==> src/rtl/input_conditioner.sv <==
// Raw button/switch front-end: 2-FF synchroniser, polarity normalisation, tick-based debounce, press/release strobes.
// Optional latching toggle output enabled by defining INPUT_CONDITIONER_TOGGLE_EN.
module input_conditioner #(
  parameter int WIDTH        = 4,
  parameter int OUT_W        = 32,
  parameter int TICK_CYCLES  = 50000,
  parameter int STABLE_TICKS = 10,
  parameter bit ACTIVE_LOW   = 1'b1
) (
  input  logic             clk_clk,
  input  logic             reset_reset_n,
  input  logic [WIDTH-1:0] raw_in,
  output logic [OUT_W-1:0] level_out,
  output logic [WIDTH-1:0] press_pulse,
  output logic [WIDTH-1:0] release_pulse,
  output logic             tick_out
`ifdef INPUT_CONDITIONER_TOGGLE_EN
  ,
  output logic [WIDTH-1:0] toggle_state
`endif
);

  localparam int               PW       = (TICK_CYCLES > 1) ? $clog2(TICK_CYCLES) : 1;
  localparam logic [WIDTH-1:0] INACTIVE = {WIDTH{ACTIVE_LOW}};
  localparam logic [PW-1:0]    PRE_LAST = PW'(TICK_CYCLES - 1);
  localparam logic [3:0]       CNT_LAST = 4'(STABLE_TICKS - 1);

  logic [WIDTH-1:0] sync1_r;
  logic [WIDTH-1:0] sync2_r;
  logic [WIDTH-1:0] norm_s;
  logic [PW-1:0]    pre_cnt_r;
  logic             tick_s;
  logic [WIDTH-1:0] stable_r;
  logic [3:0]       cnt_r      [WIDTH];
  logic [3:0]       cnt_next_s [WIDTH];
  logic [WIDTH-1:0] stable_next_s;
  logic [WIDTH-1:0] press_next_s;
  logic [WIDTH-1:0] release_next_s;

  // Two-stage synchroniser; resets to the idle raw level so no phantom edge follows reset.
  always_ff @(posedge clk_clk or negedge reset_reset_n) begin
    if (!reset_reset_n) begin
      sync1_r <= INACTIVE;
      sync2_r <= INACTIVE;
    end else begin
      sync1_r <= raw_in;
      sync2_r <= sync1_r;
    end
  end

  assign norm_s = sync2_r ^ INACTIVE;
  assign tick_s = (pre_cnt_r == PRE_LAST);

  // Shared prescaler producing one tick every TICK_CYCLES clocks.
  always_ff @(posedge clk_clk or negedge reset_reset_n) begin
    if (!reset_reset_n) begin
      pre_cnt_r <= '0;
      tick_out  <= 1'b0;
    end else begin
      if (tick_s) begin
        pre_cnt_r <= '0;
      end else begin
        pre_cnt_r <= pre_cnt_r + PW'(1);
      end
      tick_out <= tick_s;
    end
  end

  // Per-bit qualification: a differing value must survive STABLE_TICKS ticks without bouncing back.
  always_comb begin
    cnt_next_s     = cnt_r;
    stable_next_s  = stable_r;
    press_next_s   = '0;
    release_next_s = '0;
    for (int i = 0; i < WIDTH; i++) begin
      if (norm_s[i] == stable_r[i]) begin
        cnt_next_s[i] = 4'd0;
      end else if (tick_s && (cnt_r[i] == CNT_LAST)) begin
        cnt_next_s[i]     = 4'd0;
        stable_next_s[i]  = norm_s[i];
        press_next_s[i]   = norm_s[i];
        release_next_s[i] = ~norm_s[i];
      end else if (tick_s) begin
        cnt_next_s[i] = cnt_r[i] + 4'd1;
      end else begin
        cnt_next_s[i] = cnt_r[i];
      end
    end
  end

  // Debounce state, counters and edge strobes.
  always_ff @(posedge clk_clk or negedge reset_reset_n) begin
    if (!reset_reset_n) begin
      stable_r      <= '0;
      press_pulse   <= '0;
      release_pulse <= '0;
      for (int i = 0; i < WIDTH; i++) begin
        cnt_r[i] <= 4'd0;
      end
    end else begin
      stable_r      <= stable_next_s;
      press_pulse   <= press_next_s;
      release_pulse <= release_next_s;
      for (int i = 0; i < WIDTH; i++) begin
        cnt_r[i] <= cnt_next_s[i];
      end
    end
  end

  // Zero-extend the debounced level to the PIO width.
  always_comb begin
    level_out              = '0;
    level_out[WIDTH-1:0]   = stable_r;
  end

`ifdef INPUT_CONDITIONER_TOGGLE_EN
  // Latching toggle flips on each accepted press.
  always_ff @(posedge clk_clk or negedge reset_reset_n) begin
    if (!reset_reset_n) begin
      toggle_state <= '0;
    end else begin
      toggle_state <= toggle_state ^ press_next_s;
    end
  end
`endif

endmodule

==> config.mk <==
export PLATFORM = ihp-sg13g2
export DESIGN_NAME = input_conditioner
export DESIGN_NICKNAME = d
export VERILOG_FILES = /design/src/rtl/input_conditioner.sv
export SDC_FILE = /design/constraint.sdc
export NUM_CORES = 1
export LEC_CHECK = 0
export BUFFER_PORTS_ARGS = -buffer_cell sg13g2_buf_4
export CORE_UTILIZATION = 51
export CTS_CLUSTER_SIZE = 4
export DETAILED_ROUTE_END_ITERATION = 8
export GPL_ROUTABILITY_DRIVEN = 0
export PLACE_DENSITY = 0.84
export SYNTH_ARGS = -nofsm -noshare
export SYNTH_HDL_FRONTEND = slang
export SYNTH_SLANG_ARGS = --single-unit
==> constraint.sdc <==
create_clock -name clk_clk -period 1.1 [get_ports clk_clk]
set_input_delay 0.11 -clock clk_clk [delete_from_list [all_inputs] [get_ports clk_clk]]
set_output_delay 0.11 -clock clk_clk [all_outputs]
set_load 0.01 [all_outputs]
**Word-level counts from Yosys, hierarchy flattened**

Index checks and enable logic that the tools add are counted.

- Input bits: 6
- Bits in registers: 53
- Output and inout bits: 41
- Logic and storage cells: 78

- Equal/unequal tests: 9
- $add $sub $neg: 5
- Reduce and logical (&&, ||, !) cells: 12
- Bitwise operators: 9
- Mux-type cells: 29

Operators by type and width:

| kind | number |
|---|---|
| 4-bit two-way mux | 12 |
| 16-bit by 1-bit adder with 16-bit output (second input constant) | 1 |
| 4-bit by 1-bit adder with 4-bit output (second input constant) | 4 |
| 16-bit == test (second input constant) | 1 |
| 4-bit == test (second input constant) | 4 |
| 1-bit two-way mux | 16 |
| 16-bit two-way mux | 1 |
| 3-bit nonzero test | 4 |
| 1-bit inverter | 8 |
| 2-bit AND reduction | 4 |
| 1-bit == test | 4 |
| 1-bit logical AND | 4 |
| 4-bit inverter | 1 |

**Depth between registers and ports, before layout**

Gate-level depths: netlist (run 1).

- Depth in word-level cells: 4
- Gate-level depth with buffers: 7

**Worst setup path after synthesis (run 1)**

OpenSTA, ideal clock, no wires.

- Kind: register -> register
- Start: reg pre_cnt_r[4]
- End: reg cnt_r[14] (netlist bit)
- Slack: 0.033 ns
- Period minus slack after synthesis: 1.067 ns
- Buffers on the path: 2
- Cell stages (with the launch flop): 7
- Data arrival time: 0.945 ns
- Cells stage by stage: dfrbpq_1 -> or2_1 -> or4_1 -> buf_4 -> buf_8 -> nor3_2 -> mux2_1

- Longest elaborated chain between the ends: 4
- Elaborated cells on any way between the ends: 5
- Those cells by class: 1 x eq/ne; 2 x mux; 2 x reduce/logical

RTL lines:

| what | RTL line | text |
|---|---|---|
| start, declared | 31 | `logic [PW-1:0] pre_cnt_r;` |
| start signal, assigned | 63 | `pre_cnt_r <= pre_cnt_r + PW'(1);` |
| 16-bit == test (*) | 52 | `assign tick_s = (pre_cnt_r == PRE_LAST);` |
| 1-bit logical AND | 78 | `end else if (tick_s && (cnt_r[i] == CNT_LAST)) begin` |
| 4-bit two-way mux | 78 |  |
| 4-bit two-way mux | 76 | `if (norm_s[i] == stable_r[i]) begin` |
| end signal, assigned by index | 105 | `cnt_r[i] <= cnt_next_s[i];` |
| end, declared | 34 | `logic [3:0] cnt_r [WIDTH];` |

Every way passes the cells marked *; elsewhere a longest branch is shown, timed or not.
A chain may end at the register's enable or synchronous reset.

**Worst setup path in the final report (run 1)**

- Start: reg pre_cnt_r[7]
- End: reg stable_r[3]

- Longest elaborated chain between the ends: 3

RTL lines:

| what | RTL line | text |
|---|---|---|
| 16-bit == test | 52 |  |
| 1-bit logical AND | 78 |  |
| 2-bit AND reduction (no line) | n/a |  |
| end signal, assigned | 101 | `stable_r <= stable_next_s;` |
| end, declared | 33 | `logic [WIDTH-1:0] stable_r;` |

Every way passes these cells.

==> summary.md, run 1 <==
| Metric | Value |
|---|---|
| Status | `finished with violations` |
| Failing checks | `negative setup slack` |
| Die Span X | `133 um` |
| Synth-to-layout area growth | `18.7%` |
| Fillers | `456` |
| Post-synthesis sequential area ratio | `53.4%` |
| Share of the synthesized area in the top cell type | `53.4%` |
| Initial antenna violation count | `0` |
| Maximum number of pins on one net before global-route repair | `9` |
| Max IR drop VDD | `4370 uV` |
| First-pass GRT wire length | `12,300 um` |
| Worst Clk Skew | `0.00627 ns` |
| Fraction of layout cells with a size suffix above 1 | `19.6%` |
| HP Class | `input pin to asynchronous set/reset pin` |
| MaxCap Viol Count | `0` |
| Cts bufs inserted | `9` |
| Post-route cell area | `5770 um2` |
| Slew headroom | `89.2%` |
| Final setup fails | `2` |
| Clock root cell | `buf_4` |
| Die height | `133 um` |
| Crit-path max FO | `7` |
| Drt drc | `0` |
| Final #Nets | `357` |
| Slew Viols, Final | `0` |
| Ranking of synthesized cells by area | `dfrbpq_1 (53%), mux2_1 (5.6%), buf_1 (4.2%), nand3b_1 (3.7%), xnor2_1 (3.6%)` |
| Avg Synthesized Cell Area | `17.7 um2` |
| Iter 0 DRT Violations | `160` |
| Num rows | `25` |
| Power density over the cells | `591 nW/um2` |
| Pre-CTS setup slack | `-0.0142 ns` |
| Post-route ant nets | `0` |
| Gate Count Post-Synth | `275` |
| Clock Sinks | `53` |
| DRT Pass-1 Iters | `4` |
| Clock Pin Slew Worst Setup and Hold Paths | `0.05 ns` |
| Final setup margin | `-0.0156 ns` |
| Final hold viol count | `0` |
| Core Box Area | `9160 um2` |
| Final min period | `1.12 ns` |
| Number of I/O port buffers | `18` |
| H-tree depth | `3` |
| Critical Path AT | `1.24 ns` |
| Unrepaired setup endpoints after global routing | `yes` |
| Vias in the first global route | `2,004` |
| Dpl cell area | `5350 um2` |
| Initial core utilization | `53.0%` |
| CTS tree | `built` |
| Fmax | `0.896 GHz` |
| GRT overflow | `0` |
| Synth Register Bits | `53` |
| Pwr Total | `3.41 mW` |
| Most frequent cells in the layout | `dfrbpq_1 (46), buf_1 (35), buf_4 (31)` |
| Vias | `2,052` |
| Largest area contributor in the netlist | `dfrbpq_1` |
| Routed WL | `7950 um` |
| Nature of the critical path endpoint | `flop` |
| Max-fanout violation count | `0` |
| Crit start category | `flop` |
| DR vias/cell | `5.83` |
| Setup TNS Final | `-0.0189 ns` |
| Synthesis Warnings | `1` |
| Leak pwr | `243 nW` |
| All-Layer GR Usage | `6.19%` |
| Max Root-Sink Buffers | `2` |
| CP Class | `flop to flop` |
| Post-DP HPWL | `5690 um` |
| Num ports | `47` |
| Avg WL per Cell | `22.6 um` |
| Yosys cell types | `30` |
| Syn Std Cell Area | `4860 um2` |
| Worst-Margin Slew | `0.272 ns` |
| ANT cells | `0` |
| DIE AREA | `17,600 um2` |
| Critical path required time | `1.22 ns` |
| Ys flop type | `dfrbpq_1` |
| Skew-Pair Late Insertion Delay | `0.24 ns` |
| Commonest non-fill, non-tap cell in the layout | `dfrbpq_1` |
| N_taps | `0` |
| Final cycle utilization of the critical path | `101%` |
stage by stage:
step | cells | hold WS (ns) | util (%)
floorplan | 302 | 0.161 | -
global placement | 324 | 0.185 | 58.4
detailed placement | 324 | 0.186 | 58.4
CTS | 343 | 0.0653 | 61.1
global route | 352 | 0.0496 | 63.0
finish | 352 | 0.0708 | 63.0
critical path, stage by stage, from the launching register on:
cell	delay (ns)
dfrbpq_2	0.19
nand2b_1	0.11
or4_1	0.25
buf_4	0.12
nor3_2	0.14
mux2_1	0.19
routing by layer:
metal / vias up / track usage, % / routed length [um]
Metal1: 1079 / - / -
Metal2: 928 / 16.4 / 4410
Metal3: 42 / 9.20 / 3290
Metal4: 3 / 0 / 233
Metal5: - / 0 / 13
cell usage after synthesis (7+ instances only):
cell       n
o21ai_1    8
nor2b_1    7
nand3b_1  14
buf_1     28
nor3_1    14
dfrbpq_1  53
nand3_1   16
mux2_1    15
nor4_1     9
a21oi_1   10
inv_1     21
xnor2_1   12
nor2_1    21
nand2_1    9
logic make-up (layout without fill, tap and decap cells):
family          after synthesis  after routing  share of synthesized area (%)
simple gates                115            115                           23.7
buf+inv                      56            106                           8.77
flops                        53             53                           53.4
compound gates               19             19                           3.58
xor+xnor                     16             16                           4.78
mux                          15             15                           5.60
other cells                   1             28                          0.149
cell type report:
class	instances	area [um2]	area share, %
clock buffer	9	131	2.26
sequential	53	2610	45.2
multi-input combinational	165	1890	32.8
clock inverter	3	16.3	0.283
timing repair buffer	73	806	14.0
inverter	21	114	1.98
tie	28	203	3.52
registers in the layout, summed over array words and instances, names as in the netlist:
signal	flops
cnt_r	16
pre_cnt_r	16
press_pulse	4
release_pulse	4
stable_r	4
sync1_r	4
sync2_r	4
tick_out	1
path summary, 6_finish.rpt:
path | slack (ns) | depth (start not counted) | start | endpoint
min reg2reg | 0.20 | 0 | sync1_r[1]$_DFF_PN1_ | sync2_r[1]$_DFF_PN1_
min in group clk_clk | 0.20 | 0 | sync1_r[1]$_DFF_PN1_ | sync2_r[1]$_DFF_PN1_
min | 0.07 | 1 | reset_reset_n | press_pulse[0]$_DFF_PN0_
max in group asynchronous | 0.67 | 3 | reset_reset_n | press_pulse[1]$_DFF_PN0_
max | -0.02 | 5 | pre_cnt_r[7]$_DFF_PN0_ | stable_r[3]$_DFFE_PN0P_
max reg2reg | -0.02 | 5 | pre_cnt_r[7]$_DFF_PN0_ | stable_r[3]$_DFFE_PN0P_
what timing repair did:
action / in CTS / in global routing
setup endpoints to repair: 9 / 28
cloned: 0 / 0
hold buffers: 4 / 0
setup buffers: 3 / 9
endpoints found under the hold margin: 4 / 0
pin swaps: 4 / 14
resized for setup: 3 / 21
report_power, final:
part           total (mW)  internal [mW]  switching (mW)
Sequential           2.59           2.59         0.00543
Clock               0.720          0.310           0.410
Combinational      0.0951         0.0294          0.0656
Note: power is estimated with default switching activity, not from simulation.
==> run 2: changes to the inputs <==
--- a/config.mk
+++ b/config.mk
@@ -10,7 +10,8 @@
 export CTS_CLUSTER_SIZE = 4
 export DETAILED_ROUTE_END_ITERATION = 8
 export GPL_ROUTABILITY_DRIVEN = 0
-export PLACE_DENSITY = 0.84
+export PLACE_DENSITY = 0.78
+export SKIP_CTS_REPAIR_TIMING = 1
 export SYNTH_ARGS = -nofsm -noshare
 export SYNTH_HDL_FRONTEND = slang
 export SYNTH_SLANG_ARGS = --single-unit
==> run 2 against run 1 <==
Effect of this change:
- the flow now finishes without violations
- critical path depth is the same
- first-iteration DRC count shrank 28%
- non-clock buffer count grew 13
- die area is the same
- cell area grew 3.3%
- wire length shrank 5.2%
- critical endpoint is now stable_r[0]$_DFFE_PN0P_
==> summary.md, run 2 (synthesis gave the netlist of run 1 again) <==
| Metric | Value |
|---|---|
| Status | `complete, no violations` |
| MaxCap Viol Count | `0` |
| Slew Viols, Final | `0` |
| Maximum number of pins on one net before global-route repair | `9` |
| Die height | `133 um` |
| Clock Pin Slew Worst Setup and Hold Paths | `0.05 ns` |
| Max Root-Sink Buffers | `2` |
| Max IR drop VDD | `4550 uV` |
| Fraction of layout cells with a size suffix above 1 | `20.5%` |
| Dpl cell area | `5430 um2` |
| Unrepaired setup endpoints after global routing | `yes` |
| Vias | `2,002` |
| CTS tree | `built` |
| ANT cells | `0` |
| Clock Sinks | `53` |
| DIE AREA | `17,600 um2` |
| Drt drc | `0` |
| Die Span X | `133 um` |
| H-tree depth | `3` |
| Post-route ant nets | `0` |
| Worst-Margin Slew | `0.263 ns` |
| Commonest non-fill, non-tap cell in the layout | `dfrbpq_1` |
| Final Util | `65.0%` |
| Final setup fails | `0` |
| Cts bufs inserted | `9` |
| Critical path required time | `1.22 ns` |
| Crit-path max FO | `7` |
| Num rows | `25` |
| Iter 0 DRT Violations | `115` |
| Metal2 wire length | `4290 um` |
| Synth-to-layout area growth | `22.6%` |
| Slew headroom | `89.5%` |
| First-pass GRT wire length | `11,600 um` |
| Number of I/O port buffers | `18` |
| Post-route cell area | `5960 um2` |
| Final hold viol count | `0` |
| DR vias/cell | `5.48` |
| DR WL Metal3 | `3060 um` |
| Core Box Area | `9160 um2` |
| Fmax | `0.912 GHz` |
| Final cycle utilization of the critical path | `99.7%` |
| Finished Layout Cells | `365` |
| Initial core utilization | `53.0%` |
| CP Class | `flop to flop` |
| Final #Nets | `370` |
| Worst Clk Skew | `0.00427 ns` |
| Most frequent cells in the layout | `dfrbpq_1 (50), buf_1 (40), tielo (28), buf_4 (28), inv_1 (23)` |
| Hold Slack | `0.0850 ns` |
| Metal4 WL | `196 um` |
| Max-fanout violation count | `0` |
| N_taps | `0` |
| Initial antenna violation count | `0` |
| Num ports | `47` |
| Leak pwr | `240 nW` |
| Crit start category | `flop` |
| Power density over the cells | `571 nW/um2` |
| All-Layer GR Usage | `5.84%` |
| Setup TNS Final | `0 ns` |
| HP Class | `input pin to asynchronous set/reset pin` |
| Skew-Pair Late Insertion Delay | `0.24 ns` |
| Final min period | `1.10 ns` |
| Largest regs | `cnt_r x16, pre_cnt_r x16` |
| Routed WL | `7540 um` |
| DRT Pass-1 Iters | `4` |
| Post-DP HPWL | `5520 um` |
| Clock root cell | `buf_4` |
| Vias in the first global route | `1,969` |
| GRT overflow | `0` |
| Placed instance count | `336` |
| Critical Path AT | `1.22 ns` |
| Avg WL per Cell | `20.6 um` |
| Nature of the critical path endpoint | `flop` |
run 2: per-layer routing:
metal	global-route usage, %	up-vias	part of all wire [%]
Metal1	-	1104	-
Metal2	15.9	871	57
Metal3	8.38	27	41
Metal4	0	0	2.6
Metal5	0	-	0
run 2: final cells by class:
type / instances / area (um2)
inverter: 21 / 116
clock buffer: 9 / 131
clock inverter: 3 / 16.3
tie: 28 / 203
multi-input combinational: 165 / 1920
timing repair buffer: 86 / 971
fill: 422 / 3200
sequential: 53 / 2600
run 2: per-stage QoR:
| step | worst slack, ns | power, mW |
|---|---|---|
| finish | 0.00316 | 3.40 |
| global route | -0.0748 | 3.51 |
| detailed placement | -0.0854 | 2.71 |
| CTS | -0.0959 | 3.40 |
| global placement | -0.0478 | 2.71 |
| floorplan | 0.0327 | 2.68 |
run 2: final timing paths:
check	depth (start not counted)	end	slack, ns	from
max in group asynchronous	3	cnt_r[5]$_DFFE_PN0P_	0.65	reset_reset_n
min reg2reg	0	sync2_r[0]$_DFF_PN1_	0.20	sync1_r[0]$_DFF_PN1_
min	1	pre_cnt_r[0]$_DFF_PN0_	0.08	reset_reset_n
max	5	stable_r[0]$_DFFE_PN0P_	0.003	pre_cnt_r[7]$_DFF_PN0_
min in group clk_clk	0	sync2_r[0]$_DFF_PN1_	0.20	sync1_r[0]$_DFF_PN1_
max reg2reg	5	stable_r[0]$_DFFE_PN0P_	0.003	pre_cnt_r[7]$_DFF_PN0_
run 2: where the power goes:
group	total (mW)	switching, mW	internal (mW)
sequential	2.59	0.00595	2.59
clock	0.712	0.402	0.310
combinational	0.0948	0.0643	0.0305
run 2: critical path, cell delays in order, from the launching register on:
cell and delay, ns:
dfrbpq_2 0.19, nand2b_1 0.09, or4_1 0.23, buf_8 0.10
nor3_1 0.17, mux2_1 0.20
